This design was run with a modified .lib file in place of the original IHP SG13G2 PDK's. Gate delays, capacitances and power were changed (see the excerpt below), so these are not the results of the original IHP SG13G2. The PDK's .lef, .gds and wire RC files are unchanged.

<file path="src/rtl/divider_seq_pkg.sv">
// ============================================================================
//  Module      : divider_info (package)
//  Description : Shared state encoding and constants for the sequential divider.
//  Revision    : 1.0 - initial release
// ============================================================================
`default_nettype none

package divider_info;

    typedef enum logic [1:0] {
        IDLE   = 2'd0,
        DIVIDE = 2'd1,
        FIXUP  = 2'd2,
        DONE   = 2'd3
    } div_state_t;

    localparam int          DIV_ITERATIONS    = 32;
    localparam logic [31:0] DIV_ZERO_QUOTIENT = 32'hFFFF_FFFF;

endpackage : divider_info

`default_nettype wire

</file>
<file path="src/rtl/divider_seq_step.sv">
// ============================================================================
//  Module      : divider_step
//  Description : One combinational restoring radix-2 division step.
//  Revision    : 1.0 - initial release
// ============================================================================
`default_nettype none

module divider_step #(
    parameter int WIDTH = 32
) (
    input  logic [WIDTH-1:0] rem,
    input  logic [WIDTH-1:0] quo,
    input  logic [WIDTH-1:0] dvsr,
    output logic [WIDTH-1:0] next_rem,
    output logic [WIDTH-1:0] next_quo
);

    logic [WIDTH:0]   w_shift;
    logic [WIDTH-1:0] w_diff;
    logic             w_ge;

    // The compare sees the full shifted value; when it succeeds the
    // difference is known to fit in WIDTH bits, so a WIDTH-bit subtract suffices.
    assign w_shift  = {rem, quo[WIDTH-1]};
    assign w_ge     = (w_shift >= {1'b0, dvsr});
    assign w_diff   = w_shift[WIDTH-1:0] - dvsr;
    assign next_rem = w_ge ? w_diff : w_shift[WIDTH-1:0];
    assign next_quo = {quo[WIDTH-2:0], w_ge};

endmodule : divider_step

`default_nettype wire

</file>
<file path="src/rtl/divider_seq.sv">
// ============================================================================
//  Module      : divider_seq
//  Description : 34-cycle signed/unsigned restoring divider with clear/hold.
//  Revision    : 1.0 - initial release
// ============================================================================
`default_nettype none

module divider_seq
    import divider_info::*;
#(
    parameter int WIDTH = 32
) (
    input  logic             clk,
    input  logic             reset,
    input  logic             start,
    input  logic             is_signed,
    input  logic [WIDTH-1:0] dividend,
    input  logic [WIDTH-1:0] divisor,
    input  logic             clear,
    input  logic             hold,
    output logic             busy,
    output logic             done,
    output logic [WIDTH-1:0] quotient,
    output logic [WIDTH-1:0] remainder
);

    localparam int                  c_cnt_w      = $clog2(DIV_ITERATIONS);
    localparam logic [c_cnt_w-1:0]  c_count_init = c_cnt_w'(DIV_ITERATIONS - 1);

    div_state_t         r_state;
    div_state_t         w_next_state;
    logic               w_accept;

    logic [c_cnt_w-1:0] r_count;
    logic [WIDTH-1:0]   r_rem;
    logic [WIDTH-1:0]   r_quo;
    logic [WIDTH-1:0]   r_dvsr_mag;
    logic [WIDTH-1:0]   r_dividend_raw;
    logic               r_res_neg;
    logic               r_dvd_neg;
    logic               r_div_zero;
    logic [WIDTH-1:0]   r_quotient;
    logic [WIDTH-1:0]   r_remainder;

    logic               w_dvd_neg;
    logic               w_dvs_neg;
    logic [WIDTH-1:0]   w_dvd_mag;
    logic [WIDTH-1:0]   w_dvs_mag;
    logic [WIDTH-1:0]   w_next_rem;
    logic [WIDTH-1:0]   w_next_quo;
    logic [WIDTH-1:0]   w_fix_quo;
    logic [WIDTH-1:0]   w_fix_rem;

    assign w_dvd_neg = is_signed & dividend[WIDTH-1];
    assign w_dvs_neg = is_signed & divisor[WIDTH-1];
    assign w_dvd_mag = w_dvd_neg ? -dividend : dividend;
    assign w_dvs_mag = w_dvs_neg ? -divisor  : divisor;

    divider_step #(
        .WIDTH    (WIDTH)
    ) u_step (
        .rem      (r_rem),
        .quo      (r_quo),
        .dvsr     (r_dvsr_mag),
        .next_rem (w_next_rem),
        .next_quo (w_next_quo)
    );

    // A zero divisor returns all-ones / raw dividend regardless of signedness.
    assign w_fix_quo = r_div_zero ? DIV_ZERO_QUOTIENT
                     : (r_res_neg ? -r_quo : r_quo);
    assign w_fix_rem = r_div_zero ? r_dividend_raw
                     : (r_dvd_neg ? -r_rem : r_rem);

    always_ff @(posedge clk) begin
        if (reset) begin
            r_state <= IDLE;
        end else begin
            r_state <= w_next_state;
        end
    end

    always_comb begin
        w_next_state = r_state;
        w_accept     = 1'b0;
        busy         = 1'b0;
        done         = 1'b0;
        case (r_state)
            IDLE: begin
                if (start) begin
                    w_accept     = 1'b1;
                    w_next_state = DIVIDE;
                end
            end
            DIVIDE: begin
                busy = 1'b1;
                if (r_count == '0) begin
                    w_next_state = FIXUP;
                end
            end
            FIXUP: begin
                busy         = 1'b1;
                w_next_state = DONE;
            end
            DONE: begin
                done = 1'b1;
                if (!hold) begin
                    if (start) begin
                        w_accept     = 1'b1;
                        w_next_state = DIVIDE;
                    end else begin
                        w_next_state = IDLE;
                    end
                end
            end
            default: w_next_state = IDLE;
        endcase
        if (clear) begin
            w_next_state = IDLE;
            w_accept     = 1'b0;
        end
    end

    always_ff @(posedge clk) begin
        if (reset) begin
            r_count        <= '0;
            r_rem          <= '0;
            r_quo          <= '0;
            r_dvsr_mag     <= '0;
            r_dividend_raw <= '0;
            r_res_neg      <= 1'b0;
            r_dvd_neg      <= 1'b0;
            r_div_zero     <= 1'b0;
            r_quotient     <= '0;
            r_remainder    <= '0;
        end else if (clear) begin
            r_quotient  <= '0;
            r_remainder <= '0;
        end else if (w_accept) begin
            r_count        <= c_count_init;
            r_rem          <= '0;
            r_quo          <= w_dvd_mag;
            r_dvsr_mag     <= w_dvs_mag;
            r_dividend_raw <= dividend;
            r_res_neg      <= w_dvd_neg ^ w_dvs_neg;
            r_dvd_neg      <= w_dvd_neg;
            r_div_zero     <= (divisor == '0);
        end else if (r_state == DIVIDE) begin
            r_rem   <= w_next_rem;
            r_quo   <= w_next_quo;
            r_count <= r_count - 1'b1;
        end else if (r_state == FIXUP) begin
            r_quotient  <= w_fix_quo;
            r_remainder <= w_fix_rem;
        end
    end

    assign quotient  = r_quotient;
    assign remainder = r_remainder;

endmodule : divider_seq

`default_nettype wire

</file>
<file path="config.mk">
export PLATFORM = ihp-sg13g2
export DESIGN_NAME = divider_seq
export DESIGN_NICKNAME = d
export VERILOG_FILES = /design/src/rtl/divider_seq_pkg.sv /design/src/rtl/divider_seq_step.sv /design/src/rtl/divider_seq.sv
export SDC_FILE = /design/constraint.sdc
export NUM_CORES = 1
export LEC_CHECK = 0
export ABC_AREA = 1
export BUFFER_PORTS_ARGS = -buffer_cell sg13g2_buf_2
export CORE_ASPECT_RATIO = 0.7
export CORE_UTILIZATION = 55
export DETAILED_ROUTE_END_ITERATION = 7
export LIB_FILES = /design/modified/sg13g2_stdcell_typ_1p20V_25C.lib
export PLACE_DENSITY = 0.75
export SYNTH_ARGS = -nofsm -noshare
export SYNTH_HDL_FRONTEND = slang
export SYNTH_SLANG_ARGS = --single-unit
export TNS_END_PERCENT = 10
</file>
<file path="constraint.sdc">
create_clock -name clk -period 2.8 [get_ports clk]
set_clock_uncertainty 0.15 [all_clocks]
set_input_delay 0.28 -clock clk [delete_from_list [all_inputs] [get_ports clk]]
set_output_delay 0.28 -clock clk [all_outputs]
set_load 0.02 [all_outputs]
</file>
<file path="ihp-sg13g2_excerpts/config.mk">
# From ihp-sg13g2/config.mk (excerpt)
# The design's config.mk overrides what is set with ?=.
export DONT_USE_CELLS += \
sg13g2_lgcp_1 \
sg13g2_sighold \
sg13g2_slgcp_1 \
sg13g2_dfrbp_2
export IO_PLACER_V ?= Metal2
export IO_PLACER_H ?= Metal3
export CORE_MARGIN ?= 17.5
export PLACE_DENSITY ?= 0.65
export MIN_ROUTING_LAYER    ?= Metal2
export MAX_ROUTING_LAYER    ?= Metal5
</file>
<file path="ihp-sg13g2_excerpts/tech.lef">
# From ihp-sg13g2/lef/sg13g2_tech.lef (excerpt)
LAYER Metal2
  TYPE ROUTING ;
  DIRECTION VERTICAL ;
  PITCH 0.48 ;
  WIDTH 0.20 ;
END Metal2
LAYER Metal3
  TYPE ROUTING ;
  DIRECTION HORIZONTAL ;
  PITCH 0.42 ;
  WIDTH 0.20 ;
END Metal3
LAYER Metal4
  TYPE ROUTING ;
  DIRECTION VERTICAL ;
  PITCH 0.48 ;
  WIDTH 0.20 ;
END Metal4
LAYER Metal5
  TYPE ROUTING ;
  DIRECTION HORIZONTAL ;
  PITCH 0.42 ;
  WIDTH 0.20 ;
END Metal5
# From ihp-sg13g2/lef/sg13g2_stdcell.lef (excerpt)
SITE CoreSite
  CLASS CORE ;
  SIZE 0.48 BY 3.78 ;
END CoreSite
</file>
<file path="ihp-sg13g2_excerpts/setRC.tcl">
# From ihp-sg13g2/setRC.tcl (excerpt)
# Resistance in kohm and capacitance in pF, per um of wire. Final timing uses extracted values instead.
set_layer_rc -layer Metal2 -resistance 2.53519E-03 -capacitance 1.69121E-04
set_layer_rc -layer Metal3 -resistance 1.54329E-03 -capacitance 1.82832E-04
set_layer_rc -layer Metal4 -resistance 6.31424E-04 -capacitance 1.66454E-04
set_layer_rc -layer Metal5 -resistance 6.84051E-04 -capacitance 8.57431E-05
set_wire_rc -signal -resistance 2.07259E-03 -capacitance 1.73072E-04
set_wire_rc -clock -resistance 2.48603E-03 -capacitance 1.44812E-04
</file>
<file path="ihp-sg13g2_excerpts/modified/cells.lib">
/* modified .lib (not the original values) */
/* An excerpt, not the whole library; the values are the modified ones that the flow read. It holds,
   for a selection of cell families, the type with the most instances after synthesis (run 1). It
   also covers part of the worst setup path after synthesis (run 1). Delay tables are given for some
   arcs of that path, cut to the rows and columns near its slews and loads. Where several tables fit
   an arc's edges, the slowest sets its delay; tables that set no delay on this path are left out.
   The other tables are samples, cut to their first index points. Other cells, attributes and tables
   are omitted. */
/* /design/modified/sg13g2_stdcell_typ_1p20V_25C.lib (modified) */
library (sg13g2_stdcell_typ_1p20V_25C) {
  delay_model : table_lookup;
  capacitive_load_unit (1,pf);
  leakage_power_unit : "1pW";
  time_unit : "1ns";
  voltage_unit : "1V";
  nom_voltage : 1.2;
  power_lut_template (POWER_7x7ds1) {
    variable_1 : input_transition_time;
    variable_2 : total_output_net_capacitance;
  }
  lu_table_template (TIMING_DELAY_7x7ds1) {
    variable_1 : input_net_transition;
    variable_2 : total_output_net_capacitance;
  }
  power_lut_template (passive_POWER_7x1ds1) {
    variable_1 : input_transition_time;
  }
  cell (sg13g2_a21oi_1) {
    area : 9.072;
    cell_leakage_power : 72.1205;
    pin (Y) {
      direction : "output";
      function : "!((A1*A2)+B1)";
      internal_power () {
        related_pin : "B1";
        rise_power (POWER_7x7ds1) {
          index_1 ("0.0186, 0.0966, 0.174");
          index_2 ("0.001, 0.0234, 0.039");
          values ( \
            "0.00200635, 0.00240666, 0.00236973", \
            "0.00195317, 0.00218401, 0.00222698", \
            "0.00209094, 0.00211552, 0.00216876" \
          );
        }
      }
    }
    pin (A1) {
      direction : "input";
      capacitance : 0.00325503;
    }
    pin (A2) {
      direction : "input";
      capacitance : 0.00329345;
    }
    pin (B1) {
      direction : "input";
      capacitance : 0.00310855;
    }
  }
  cell (sg13g2_a21oi_2) {
    area : 14.5152;
    pin (Y) {
      direction : "output";
      function : "!((A1*A2)+B1)";
      timing () {
        related_pin : "A1";
        timing_sense : negative_unate;
        timing_type : combinational;
        cell_fall (TIMING_DELAY_7x7ds1) {
          index_1 ("0.0186, 0.0966, 0.174");
          index_2 ("0.001, 0.0468, 0.078");
          values ( \
            "0.0350117, 0.12962, 0.19189", \
            "0.0618122, 0.17039, 0.233107", \
            "0.0782453, 0.206114, 0.272443" \
          );
        }
      }
    }
    pin (A1) {
      direction : "input";
      capacitance : 0.00627808;
    }
    pin (A2) {
      direction : "input";
      capacitance : 0.0065667;
    }
    pin (B1) {
      direction : "input";
      capacitance : 0.00609132;
    }
  }
  cell (sg13g2_buf_1) {
    area : 7.2576;
    cell_leakage_power : 43.0236;
    pin (X) {
      direction : "output";
      function : "A";
    }
    pin (A) {
      direction : "input";
      capacitance : 0.00178808;
    }
  }
  cell (sg13g2_buf_16) {
    area : 45.36;
    pin (X) {
      direction : "output";
      function : "A";
      timing () {
        related_pin : "A";
        timing_sense : positive_unate;
        timing_type : combinational;
        cell_fall (TIMING_DELAY_7x7ds1) {
          index_1 ("0.0186, 0.0966");
          index_2 ("0.001, 0.3744");
          values ( \
            "0.0883721, 0.181384", \
            "0.14022, 0.235043" \
          );
        }
      }
    }
    pin (A) {
      direction : "input";
      capacitance : 0.0134694;
    }
  }
  cell (sg13g2_dfrbpq_1) {
    area : 48.9888;
    cell_leakage_power : 393.097;
    pin (Q) {
      direction : "output";
      function : "IQ";
      timing () {
        related_pin : "CLK";
        timing_sense : non_unate;
        timing_type : rising_edge;
        cell_fall (TIMING_DELAY_7x7ds1) {
          index_1 ("0.0186, 0.0966");
          index_2 ("0.001, 0.0234, 0.039");
          values ( \
            "0.158914, 0.215392, 0.251043", \
            "0.197651, 0.254259, 0.290051" \
          );
        }
      }
    }
    pin (CLK) {
      direction : "input";
      capacitance : 0.00288047;
      internal_power () {
        rise_power (passive_POWER_7x1ds1) {
          index_1 ("0.0186, 0.0966");
          values ( \
            "0.00695948, 0.00671611" \
          );
        }
      }
    }
    pin (D) {
      direction : "input";
      capacitance : 0.0014764;
    }
    pin (RESET_B) {
      direction : "input";
      capacitance : 0.00529013;
    }
    ff (IQ,IQN) {
      clear : "RESET_B'";
      clocked_on : "CLK";
      next_state : "D";
    }
  }
  cell (sg13g2_inv_1) {
    area : 5.4432;
    cell_leakage_power : 45.3623;
    pin (Y) {
      direction : "output";
      function : "!(A)";
    }
    pin (A) {
      direction : "input";
      capacitance : 0.00260938;
    }
  }
  cell (sg13g2_inv_2) {
    area : 7.2576;
    pin (Y) {
      direction : "output";
      function : "!(A)";
      timing () {
        related_pin : "A";
        timing_sense : negative_unate;
        timing_type : combinational;
        cell_fall (TIMING_DELAY_7x7ds1) {
          index_1 ("0.0186, 0.0966, 0.174");
          index_2 ("0.001, 0.0468, 0.078");
          values ( \
            "0.0143613, 0.0594835, 0.0881095", \
            "0.028401, 0.0973167, 0.128683", \
            "0.0356586, 0.125488, 0.162358" \
          );
        }
      }
    }
    pin (A) {
      direction : "input";
      capacitance : 0.00516414;
    }
  }
  cell (sg13g2_nand2_1) {
    area : 7.2576;
    cell_leakage_power : 38.9979;
    pin (Y) {
      direction : "output";
      function : "!(A*B)";
    }
    pin (A) {
      direction : "input";
      capacitance : 0.0032611;
    }
    pin (B) {
      direction : "input";
      capacitance : 0.00336528;
    }
  }
  cell (sg13g2_nand2_2) {
    area : 10.8864;
    pin (Y) {
      direction : "output";
      function : "!(A*B)";
      timing () {
        related_pin : "A";
        timing_sense : negative_unate;
        timing_type : combinational;
        cell_fall (TIMING_DELAY_7x7ds1) {
          index_1 ("0.0186, 0.0966");
          index_2 ("0.001, 0.0468");
          values ( \
            "0.0213744, 0.098935", \
            "0.0374714, 0.130811" \
          );
        }
      }
    }
    pin (A) {
      direction : "input";
      capacitance : 0.00631853;
    }
    pin (B) {
      direction : "input";
      capacitance : 0.00645584;
    }
  }
  cell (sg13g2_nor2_1) {
    area : 7.2576;
    cell_leakage_power : 54.7295;
    pin (Y) {
      direction : "output";
      function : "!(A+B)";
      internal_power () {
        related_pin : "B";
        rise_power (POWER_7x7ds1) {
          index_1 ("0.0186, 0.0966");
          index_2 ("0.001, 0.0234, 0.039");
          values ( \
            "0.00122381, 0.00145271, 0.00145408", \
            "0.0011781, 0.00131394, 0.0013334" \
          );
        }
      }
    }
    pin (A) {
      direction : "input";
      capacitance : 0.00258458;
    }
    pin (B) {
      direction : "input";
      capacitance : 0.0024812;
    }
  }
  cell (sg13g2_nor3_2) {
    area : 16.3296;
    pin (Y) {
      direction : "output";
      function : "!(A+B+C)";
      timing () {
        related_pin : "C";
        timing_sense : negative_unate;
        timing_type : combinational;
        cell_rise (TIMING_DELAY_7x7ds1) {
          index_1 ("0.0186, 0.0966, 0.174");
          index_2 ("0.001, 0.0468");
          values ( \
            "0.0375013, 0.205356", \
            "0.0563172, 0.2291", \
            "0.0678708, 0.253893" \
          );
        }
      }
    }
    pin (A) {
      direction : "input";
      capacitance : 0.00489574;
    }
    pin (B) {
      direction : "input";
      capacitance : 0.00488903;
    }
    pin (C) {
      direction : "input";
      capacitance : 0.00473607;
    }
  }
  cell (sg13g2_o21ai_1) {
    area : 9.072;
    cell_leakage_power : 93.7136;
    pin (Y) {
      direction : "output";
      function : "!((A1+A2)*B1)";
      timing () {
        related_pin : "A2";
        timing_sense : negative_unate;
        timing_type : combinational;
        cell_rise (TIMING_DELAY_7x7ds1) {
          index_1 ("0.0186, 0.0966");
          index_2 ("0.001, 0.0234");
          values ( \
            "0.0514657, 0.1904", \
            "0.0773497, 0.221753" \
          );
        }
      }
    }
    pin (A1) {
      direction : "input";
      capacitance : 0.00384357;
    }
    pin (A2) {
      direction : "input";
      capacitance : 0.00380828;
    }
    pin (B1) {
      direction : "input";
      capacitance : 0.00365898;
    }
  }
  cell (sg13g2_tiehi) {
    area : 7.2576;
    cell_leakage_power : 29.033;
    pin (L_HI) {
      direction : "output";
      function : "1";
    }
  }
  cell (sg13g2_xnor2_1) {
    area : 14.5152;
    cell_leakage_power : 89.5928;
    pin (Y) {
      direction : "output";
      function : "!(A^B)";
      timing () {
        related_pin : "B";
        timing_sense : positive_unate;
        timing_type : combinational;
        when : "A";
        cell_fall (TIMING_DELAY_7x7ds1) {
          index_1 ("0.0186, 0.0966");
          index_2 ("0.001, 0.0234");
          values ( \
            "0.0769757, 0.174613", \
            "0.111235, 0.211454" \
          );
        }
      }
    }
    pin (A) {
      direction : "input";
      capacitance : 0.00579044;
    }
    pin (B) {
      direction : "input";
      capacitance : 0.00524096;
    }
  }
}
</file>
The following results are with the modified .lib, not the original.
# Word-level counts from Yosys, hierarchy flattened

Cells that the tools add are included.

Add/sub/neg operators: 6
Order comparisons: 1
Equal/unequal tests: 6
Muxes and demuxes: 24
Bitwise operators: 6
Reductions and logical operators: 10

Operators with widths:

| kind                                                                | number |
|---|---|
| 32-bit 2-to-1 mux                                                   | 11 |
| 32-bit negation                                                     | 4 |
| 33-bit by 32-bit >= comparator with 1-bit output                    | 1 |
| 32-bit zero test                                                    | 1 |
| 32-bit subtractor                                                   | 1 |
| 5-bit 2-to-1 mux                                                    | 2 |
| 2-bit case mux with 4 select lines                                  | 1 |
| 1-bit 2-to-1 mux                                                    | 6 |
| 2-bit 2-to-1 mux                                                    | 3 |
| 2-bit inequality test (second input constant)                       | 3 |
| 3-bit AND reduction                                                 | 2 |
| 5-bit zero test                                                     | 1 |
| 5-bit by 1-bit subtractor with 5-bit output (second input constant) | 1 |
| 2-bit == test (second input constant)                               | 2 |
| 2-bit AND reduction                                                 | 2 |
| 2-bit OR reduction                                                  | 2 |
| 1-bit NOT                                                           | 3 |
| 1-bit bitwise AND                                                   | 2 |
| 2-bit by 1-bit == test with 1-bit output (second input constant)    | 1 |
| 2-bit zero test                                                     | 1 |
| 1-bit case mux with 2 select lines                                  | 1 |
| 2-bit nonzero test                                                  | 1 |
| 1-bit bitwise XOR                                                   | 1 |

Register bits after elaboration: 202
Output and inout port bits: 66
Logic and storage cells: 64

# Logic depth before layout (Yosys ltp)

Gate-level depths: netlist (run 1).

Depth in word-level cells: 6
Gate-level depth with buffers: 39

# By module

A second synthesis (run 1) with hierarchy kept.

Cell total of the unflattened synthesis: 1872
Area total of the unflattened synthesis: 24468.4 um2

Modules (own cells, without submodules):

| module       | times used | cells an instance | area each (um2) | sequential area each (um2) |
|---|---|---|---|---|
| divider_seq  | 1          | 1465              | 20952.1         | 9895.7 |
| divider_step | 1          | 407               | 3516.3          | 0.0 |

# Least setup slack after synthesis (run 1)

Ideal clock, no wire load.

Kind: reg-to-reg
Start: register r_rem[0]
End: register r_remainder[31] (netlist: remainder[31])
Arrival time: 2.117 ns
Setup slack: 0.412 ns
Stages on the path, launching flop included: 34
Cells stage by stage: dfrbpq_1 > buf_16 > nor2_2 > nand4_1 > nor3_2 > nand3_1 > nand2b_2 > nor2_2 > nand3_1 > nor2_2 > inv_2 > nor2_2 > inv_2 > nor2_2 > inv_2 > nor2_2 > nand2_2 > nor2_2 > inv_2 > nor2_2 > nand3_1 > nand2b_2 > nor2_2 > nand2_2 > nor3_2 > inv_2 > nor2_2 > a21oi_2 > o21ai_1 > a21oi_2 > xnor2_1 > a21oi_2 > a21oi_2 > nor2_2

Cells in the longest elaborated chain, start to end: 3

Ends and longest elaborated chain:

| element                  | line               | RTL |
|---|---|---|
| start: declaration       | divider_seq.sv:35  | `logic [WIDTH-1:0] r_rem;` |
| start signal: assignment | divider_seq.sv:149 | `r_rem <= w_next_rem;` |
| 32-bit negation          | divider_seq.sv:73  | `: (r_dvd_neg ? -r_rem : r_rem);` |
| 32-bit 2-to-1 mux        | divider_seq.sv:73  |  |
| 32-bit 2-to-1 mux        | divider_seq.sv:72  | `assign w_fix_rem = r_div_zero ? r_dividend_raw` |
| end signal: assignment   | divider_seq.sv:154 | `r_remainder <= w_fix_rem;` |
| end: declaration         | divider_seq.sv:43  | `logic [WIDTH-1:0] r_remainder;` |

Every way passes these cells.
A chain may end at the register's enable or synchronous reset.

# Final worst setup path (run 1)

Start: register r_rem[0]
End: register r_remainder[22] (netlist: remainder[22])

Same word-level chain as after synthesis.

# Cells and area after synthesis (run 1), for the excerpt's cell types

Instances and area:

| library cell     | number | area (um2) |
|---|---|---|
| nor2_1           | 358    | 2598.2 |
| dfrbpq_1         | 202    | 9895.7 |
| inv_1            | 191    | 1039.7 |
| a21oi_1          | 182    | 1651.1 |
| o21ai_1          | 140    | 1270.1 |
| nand2_1          | 124    | 899.9 |
| xnor2_1          | 67     | 972.5 |
| buf_1            | 59     | 428.2 |
| nand2_2          | 22     | 239.5 |
| nor3_2           | 20     | 326.6 |
| buf_16           | 15     | 680.4 |
| inv_2            | 14     | 101.6 |
| a21oi_2          | 7      | 101.6 |
| tiehi            | 1      | 7.3 |
| other types (20) | 391    | 4659.6 |
| all cells        | 1793   | 24872.1 |

# Slew, load and delay along the worst setup path after synthesis (run 1)

Ideal clock, no wire load.

Kind: reg-to-reg
Launch clock arrival: 0.0000 ns

Arc by arc:

| library cell    | pins     | edge in and out | slew at the input (ns) | fanout | load capacitance (pF) | arc delay (ns) | output arrival (ns) |
|---|---|---|---|---|---|---|---|
| dfrbpq_1        | CLK -> Q | rise -> fall    | 0.0000                 | 1      | 0.0132                | 0.1805         | 0.1805 |
| buf_16          | A -> X   | fall -> fall    | 0.0511                 | 7      | 0.0255                | 0.1161         | 0.2966 |
| nor2_2          | A -> Y   | fall -> rise    | 0.0306                 | 3      | 0.0091                | 0.0548         | 0.3514 |
| nand4_1         | A -> Y   | rise -> fall    | 0.0463                 | 3      | 0.0102                | 0.1087         | 0.4602 |
| nor3_2          | C -> Y   | fall -> rise    | 0.1150                 | 3      | 0.0091                | 0.0900         | 0.5502 |
| nand3_1         | A -> Y   | rise -> fall    | 0.0858                 | 2      | 0.0057                | 0.0742         | 0.6244 |
| nand2b_2        | A_N -> Y | fall -> fall    | 0.0624                 | 2      | 0.0078                | 0.0934         | 0.7177 |
| nor2_2          | B -> Y   | fall -> rise    | 0.0308                 | 3      | 0.0088                | 0.0475         | 0.7652 |
| nand3_1         | A -> Y   | rise -> fall    | 0.0459                 | 2      | 0.0078                | 0.0737         | 0.8390 |
| nor2_2          | B -> Y   | fall -> rise    | 0.0707                 | 1      | 0.0053                | 0.0482         | 0.8871 |
| inv_2           | A -> Y   | rise -> fall    | 0.0399                 | 2      | 0.0078                | 0.0259         | 0.9130 |
| nor2_2          | B -> Y   | fall -> rise    | 0.0181                 | 1      | 0.0053                | 0.0356         | 0.9486 |
| [10 not listed] | --       | --              | --                     | --     | --                    | --             | -- |
| nor2_2          | B -> Y   | fall -> rise    | 0.0335                 | 2      | 0.0090                | 0.0487         | 1.4169 |
| nand2_2         | A -> Y   | rise -> fall    | 0.0462                 | 3      | 0.0114                | 0.0460         | 1.4629 |
| nor3_2          | C -> Y   | fall -> rise    | 0.0388                 | 1      | 0.0053                | 0.0581         | 1.5210 |
| inv_2           | A -> Y   | rise -> fall    | 0.0585                 | 2      | 0.0078                | 0.0301         | 1.5511 |
| nor2_2          | B -> Y   | fall -> rise    | 0.0208                 | 2      | 0.0088                | 0.0449         | 1.5960 |
| a21oi_2         | A1 -> Y  | rise -> fall    | 0.0444                 | 2      | 0.0088                | 0.0608         | 1.6568 |
| o21ai_1         | A2 -> Y  | fall -> rise    | 0.0479                 | 2      | 0.0115                | 0.1272         | 1.7840 |
| a21oi_2         | A1 -> Y  | rise -> fall    | 0.1321                 | 1      | 0.0052                | 0.0802         | 1.8641 |
| xnor2_1         | B -> Y   | fall -> fall    | 0.0528                 | 1      | 0.0063                | 0.1155         | 1.9796 |
| a21oi_2         | A1 -> Y  | fall -> rise    | 0.0648                 | 1      | 0.0062                | 0.0711         | 2.0508 |
| a21oi_2         | B1 -> Y  | rise -> fall    | 0.0550                 | 1      | 0.0046                | 0.0333         | 2.0841 |
| nor2_2          | B -> Y   | fall -> rise    | 0.0490                 | 1      | 0.0015                | 0.0329         | 2.1170 |

Arrival time: 2.1170 ns
Data required time: 2.5293 ns
Setup slack: 0.4123 ns

The following results are with the modified .lib, not the original.
==> out/metrics.csv, run 1 <==
stage;metric;value;unit
status;status;complete, but fails checks;
status;violations;setup timing;
final_layout;antennaDiodeCount;0;
place;post-place-ws;-0.104;ns
final_layout;instances_no_fill;2355;
min_path;hp-class;primary input to flop;
place;gp_congestion;0.513;
clock_network;clock_sinks;202;
final_layout;regArea;9900;um^2
detailed_routing;via_per_inst;5.63;
sta;layout_worst_path_cycle_share;109;%
final_layout;synthToLayoutAreaGrowth;20.6;%
worst_setup_path;worstPathRequired;2.95;ns
synth;synthDistinctLibCells;34;
worst_setup_path;cp.arrival;3.19;ns
clock_network;cts_tree;built;
worst_setup_path;start_kind;flop;
global_route;gr-total-overflow;0;
power_and_ir_drop;ir_drop;4.98;mV
sta;slew_violations;0;
place;place_inst;2173;
global_route;gr-usage-all-layers;11.0;%
worst_setup_path;critPathMaxFanout;4;
clock_network;htree_levels;2;
floorplan;die-area;61600;um^2
detailed_routing;drt-total-wl;53800;um
floorplan;taps;0;
detailed_routing;dr_total_vias;13262;
synth;ys_seq_area_share;39.8;%
global_route;antenna_found_initial;0;
clock_network;clockBufferDepth;3;
place;place_hpwl;40700;um
worst_setup_path;crit_type;flop to flop;
final_layout;layout-drive-gt1-share;13.5;%
synth;yosys.area.top_type_share;39.8;%
synth;synth_comb_area_leader;simple AND/OR/NAND/NOR gates;
clock_network;root_buffer;buf_8;
floorplan;dieWidth;289;um
detailed_routing;drc_errors;0;
synth;synth-compound-area-share;16.8;%
synth;syn_inst;1793;
final_layout;nets;2424;
floorplan;num_io_pins;136;
synth;synthesis.area;24900;um^2
floorplan;core;44200;um^2
detailed_routing;wl_metal2;28300;um
place;port_buffers;135;
power_and_ir_drop;p_total;6.59;mW
worst_setup_path;critPathSlowestCell;dfrbpq_2;
final_layout;layout_commonest_cell;nor2_1;
detailed_routing;firstDrtPassIters;5;
detailed_routing;drtIter0Drc;760;
flow_run;drv_cap;0;
sta;tightestPinTransition;0.459;ns
sta;rsz0062_at_grt;yes;
worst_setup_path;crit_top_cell;buf_1;
detailed_routing;dr_wl_metal4;2700;um
floorplan;start_util;56.3;%
final_layout;finish.utilization;67.9;%
synth;synth-simple-area-share;25.3;%
detailed_routing;avgRoutedWirePerCell;22.9;um
final_layout;final_cell_mix;nor2_1, buf_1, tiehi;
detailed_routing;metal3_length;22700;um
global_route;grt_pass1_wl;83200;um
power_and_ir_drop;p_leak;553;nW
floorplan;die_y;213;um
worst_setup_path;slowest_delay;0.21;ns
sta;fin_tns_setup;-2.67;ns
sta;whs;0.0320;ns
worst_setup_path;endpoint_kind;flop;
synth;synth_top_cell_by_area;dfrbpq_1;
synth;synth_area_leaders;dfrbpq_1, nor2_1, a21oi_1;
floorplan;rows;46;
final_layout;fin_area;30000;um^2
synth;synth_seq_cells;202;
synth;synth_xor_area_share;4.79;%
synth;synth.area.mux_share;0;%
clock_network;cts_buffers;31;
global_route;grt_pass1_vias;13101;
sta;hold_violations;0;
sta;layout_min_cycle_time;3.04;ns
sta;max_freq;0.329;GHz
sta;slew_headroom;81.7;%
synth;syn_avg_cell_area;13.9;um^2
clock_network;clk_latency;0.42;ns
clock_network;clk_pin_slew_worst_paths;0.04;ns
sta;setup_viol;36;
sta;layout_setup_ws;-0.243;ns
synth;ys_warn_count;1;
global_route;grt_max_degree;9;
final_layout;fill_cells;2261;
final_layout;multi_input_area;11700;um^2
detailed_routing;ant_nets;0;
sta;fanout_violations;0;
place;place_area;26700;um^2
power_and_ir_drop;powerDensity;220;nW/um^2
Yosys cell counts:
cell type / n
nor4_2: 1
nor3_1: 96
inv_4: 4
dfrbpq_1: 202
xnor2_1: 67
dlygate4sd2_1: 1
a221oi_1: 28
o21ai_1: 140
inv_2: 14
xor2_1: 15
nor3_2: 20
nor4_1: 2
buf_2: 1
tiehi: 1
nand2b_1: 25
nand3b_1: 7
a21oi_2: 7
nor2_2: 30
a21oi_1: 182
buf_1: 59
buf_16: 15
nor2_1: 358
nand2b_2: 5
nand2_1: 124
nand4_1: 1
a21o_1: 23
nor2b_2: 3
nor2b_1: 14
inv_1: 191
nand2_2: 22
buf_4: 12
a22oi_1: 41
nand3_1: 47
buf_8: 35
kinds of logic after synthesis:
logic type      count (synthesis)
simple gates                  755
other cells                     1
flops                         202
xor+xnor                       82
buf+inv                       332
compound gates                421
flip-flops by register name (all words and copies together), names as in the netlist:
name            cells
quotient           32
r_rem              32
r_state             2
r_dvd_neg           1
r_res_neg           1
r_dividend_raw     32
r_quo              32
r_div_zero          1
r_dvsr_mag         32
r_count             5
remainder          32
worst max-delay path, delay by kind of cell, from the launching register on:
kind | cells | cell delay, ns
flops | 1 | 0.21
simple gates | 17 | 1.13
compound gates | 3 | 0.20
buf+inv | 14 | 1.23
area by class of cell:
| type | count | area share, % |
|---|---|---|
| clock inverters | 1 | 0.0605 |
| clock buffers | 33 | 4.63 |
| tie cells | 202 | 4.89 |
| repair buffers | 450 | 14.3 |
| multi-input cells | 1258 | 39.2 |
| flip-flops and latches | 202 | 33.0 |
| inverters | 209 | 3.96 |
path summary, 6_finish.rpt:
kind,startpoint,endpoint,slack (ns),depth (start not counted)
max,r_rem[0],remainder[22],-0.24,34
min,start,r_state[0],0.03,4
max reg2reg,r_rem[0],remainder[22],-0.24,34
min reg2reg,r_count[4],r_count[4],0.13,2
layer usage:
metal,GRT usage [%],up-vias,share of wire (%)
Metal4,0.532,8,5.0
Metal5,0,-,0.14
Metal3,17.2,438,42
Metal1,-,6926,-
Metal2,27.5,5890,53
timing repair:
item                                   CTS  global route
setup buffers                           51            44
resized for setup                        4            43
setup endpoints to repair               19            59
gates cloned                             0             0
hold buffers                            65             0
pin swaps                               11            14
endpoints found under the hold margin   84             0
where the power goes:
part | switching [mW] | internal (mW)
Sequential | 0.103 | 2.59
Combinational | 0.892 | 0.558
Clock | 0.838 | 1.61
Total | 1.83 | 4.75
No activity file was read; power rests on OpenSTA's default activity.
==> run 2, diff against run 1 <==
--- a/config.mk
+++ b/config.mk
@@ -6,12 +6,13 @@
 export NUM_CORES = 1
 export LEC_CHECK = 0
 export ABC_AREA = 1
-export BUFFER_PORTS_ARGS = -buffer_cell sg13g2_buf_2
+export CAP_MARGIN = 20
 export CORE_ASPECT_RATIO = 0.7
 export CORE_UTILIZATION = 55
 export DETAILED_ROUTE_END_ITERATION = 7
+export DONT_BUFFER_PORTS = 1
 export LIB_FILES = /design/modified/sg13g2_stdcell_typ_1p20V_25C.lib
-export PLACE_DENSITY = 0.75
+export PLACE_DENSITY = 0.71
 export SYNTH_ARGS = -nofsm -noshare
 export SYNTH_HDL_FRONTEND = slang
 export SYNTH_SLANG_ARGS = --single-unit
The following results are with the modified .lib, not the original.
==> run 2 against run 1 <==
The flow now finishes without violations. Clock power about the same. Worst hold slack worse by 0.017 ns. Global-route usage down 0.14 points. Cell area down 1.7%. Sequential power about the same. Cell count down 5.3%. Non-clock buffer count down 125. Combinational power down 3%. Via count down 3.7%. Power down 0.47%. Critical path type is now primary input to flop. Critical endpoint is now r_quo[24].
==> out/metrics.csv, run 2 (synthesized netlist as in run 1, its figures left out) <==
stage;metric;value;unit
sta;layout_min_cycle_time;2.74;ns
clock_network;cts_buffers;31;
worst_setup_path;slowest_delay;0.55;ns
clock_network;cts_tree;built;
sta;layout_setup_ws;0.0617;ns
power_and_ir_drop;powerDensity;222;nW/um^2
global_route;gr-usage-all-layers;10.9;%
detailed_routing;drt-total-wl;53000;um
power_and_ir_drop;clkPwrFrac;37.5;%
sta;tightestPinTransition;0.475;ns
final_layout;final_cell_mix;nor2_1, tiehi, dfrbpq_1;
power_and_ir_drop;ir_drop;3.41;mV
global_route;gr-total-overflow;0;
final_layout;instances_no_fill;2230;
sta;rsz0062_at_grt;yes;
flow_run;drv_cap;0;
clock_network;clock_sinks;202;
place;place_hpwl;39800;um
global_route;antenna_found_initial;0;
detailed_routing;firstDrtPassIters;5;
sta;setup_viol;0;
final_layout;fill_cells;2273;
power_and_ir_drop;netSwitchingPower;1.81;mW
worst_setup_path;crit_type;primary input to flop;
worst_setup_path;critPathSlowestCell;dlygate4sd3_1;
sta;slew_violations;0;
status;status;finished clean;
final_layout;fin_area;29500;um^2
power_and_ir_drop;p_sw_share;27.7;%
sta;slew_headroom;81.0;%
floorplan;rows;46;
sta;fin_tns_setup;0;ns
place;place_inst;2016;
global_route;grt_pass1_wl;81600;um
final_layout;synthToLayoutAreaGrowth;18.5;%
global_route;grt_pass1_vias;12778;
worst_setup_path;start_kind;primary input;
final_layout;nets;2299;
floorplan;start_util;56.3;%
detailed_routing;avgRoutedWirePerCell;23.8;um
detailed_routing;dr_total_vias;12765;
power_and_ir_drop;pwr-share-comb;21.4;%
min_path;hp-class;primary input to flop;
worst_setup_path;crit_top_cell;inv_1;
detailed_routing;via_per_inst;5.72;
global_route;grt_max_degree;35;
final_layout;layout_commonest_cell;nor2_1;
worst_setup_path;endpoint_kind;flop;
place;port_buffers;0;
clock_network;root_buffer;buf_8;
worst_setup_path;critPathMaxFanout;3;
floorplan;core;44200;um^2
worst_setup_path;crit_path_cell_trace;dlygate4sd3_1, nor3_2, nand3b_1, nor2_2, inv_1, nor3_2, nand2_1, nor2_2, inv_1, nor2_2, inv_1, nor3_2, nand3_1, nor2_1, nand2_1, nor4_2, inv_1, nand2_1, nand3_1, dlygate4sd3_1, a221oi_1;
sta;max_freq;0.365;GHz
place;place_area;25300;um^2
clock_network;clk_latency;0.44;ns
power_and_ir_drop;p_leak;568;nW
worst_setup_path;cp.arrival;2.87;ns
clock_network;clockBufferDepth;3;
sta;hold_violations;0;
worst_setup_path;worstPathRequired;2.94;ns
power_and_ir_drop;internal_power;4.74;mW
floorplan;num_io_pins;136;
final_layout;layout-drive-gt1-share;8.48;%
final_layout;antennaDiodeCount;0;
floorplan;taps;0;
sta;layout_worst_path_cycle_share;97.8;%
detailed_routing;drc_errors;0;
sta;fanout_violations;0;
final_layout;multi_input_area;11800;um^2
clock_network;clk_pin_slew_worst_paths;0.04;ns
floorplan;dieWidth;289;um
place;gp_congestion;0.513;
floorplan;die_y;213;um
detailed_routing;ant_nets;0;
clock_network;htree_levels;2;
floorplan;die-area;61600;um^2
detailed_routing;drtIter0Drc;688;
power_and_ir_drop;pwr-share-seq;41.1;%
place;post-place-ws;-0.177;ns
final_layout;regArea;9900;um^2
power_and_ir_drop;p_total;6.56;mW
==> run 2: what timing repair did <==
action                     CTS  global route
hold endpoints to repair   111             2
resized for setup            0            52
setup buffers                0            37
setup endpoints to repair    0            51
hold buffers               136             2
==> run 2: final cells by class <==
type                            instances  share of cell area (%)
Multi-Input combinational cell       1258                    40.1
Sequential cell                       202                    33.6
Timing Repair Buffer                  325                    12.6
Tie cell                              202                    4.97
Clock buffer                           33                    4.71
Inverter                              209                    4.02
Clock inverter                          1                  0.0615
==> run 2: worst paths after layout <==
kind,start,end,slack [ns],cells after the start
hold reg to reg,r_count[4],r_count[4],0.15,2
setup / recovery,dividend[6],r_quo[24],0.06,21
setup reg to reg,r_rem[0],remainder[31],0.08,32
hold / removal,divisor[26],r_div_zero,0.01,7
==> run 2: stage by stage <==
stage	util, %	hold slack, ns
3_3_place_gp	57.2	0.120
2_1_floorplan	-	0.108
6_report	66.8	0.0150
5_1_grt	66.8	0.00650
3_5_place_dp	57.2	0.132
4_1_cts	65.4	0.00401
==> run 2: per-layer routing <==
metal | wire length, um | vias up | GRT usage (%)
Metal5 | 59 | - | 0.0111
Metal2 | 27500 | 5784 | 26.3
Metal1 | - | 6675 | -
Metal3 | 23800 | 300 | 18.0
Metal4 | 1710 | 6 | 0.0284
==> run 2: critical path: cells and delay by family <==
kind	cells	cell delay (ns)
and+or+nand+nor	14	1.15
AOI/OAI and AO/OA	1	0.14
buffers and inverters	6	1.30
==> run 2: power by group through the flow <==
stage                     combinational [mW]  sequential (mW)  clock (mW)
after floorplan                         1.06             2.67           0
after global placement                  1.08             2.72           0
after detailed placement                1.11             2.72           0
after CTS                               1.28             2.69        2.47
after global routing                    1.56             2.71        2.57
final                                   1.40             2.70        2.46
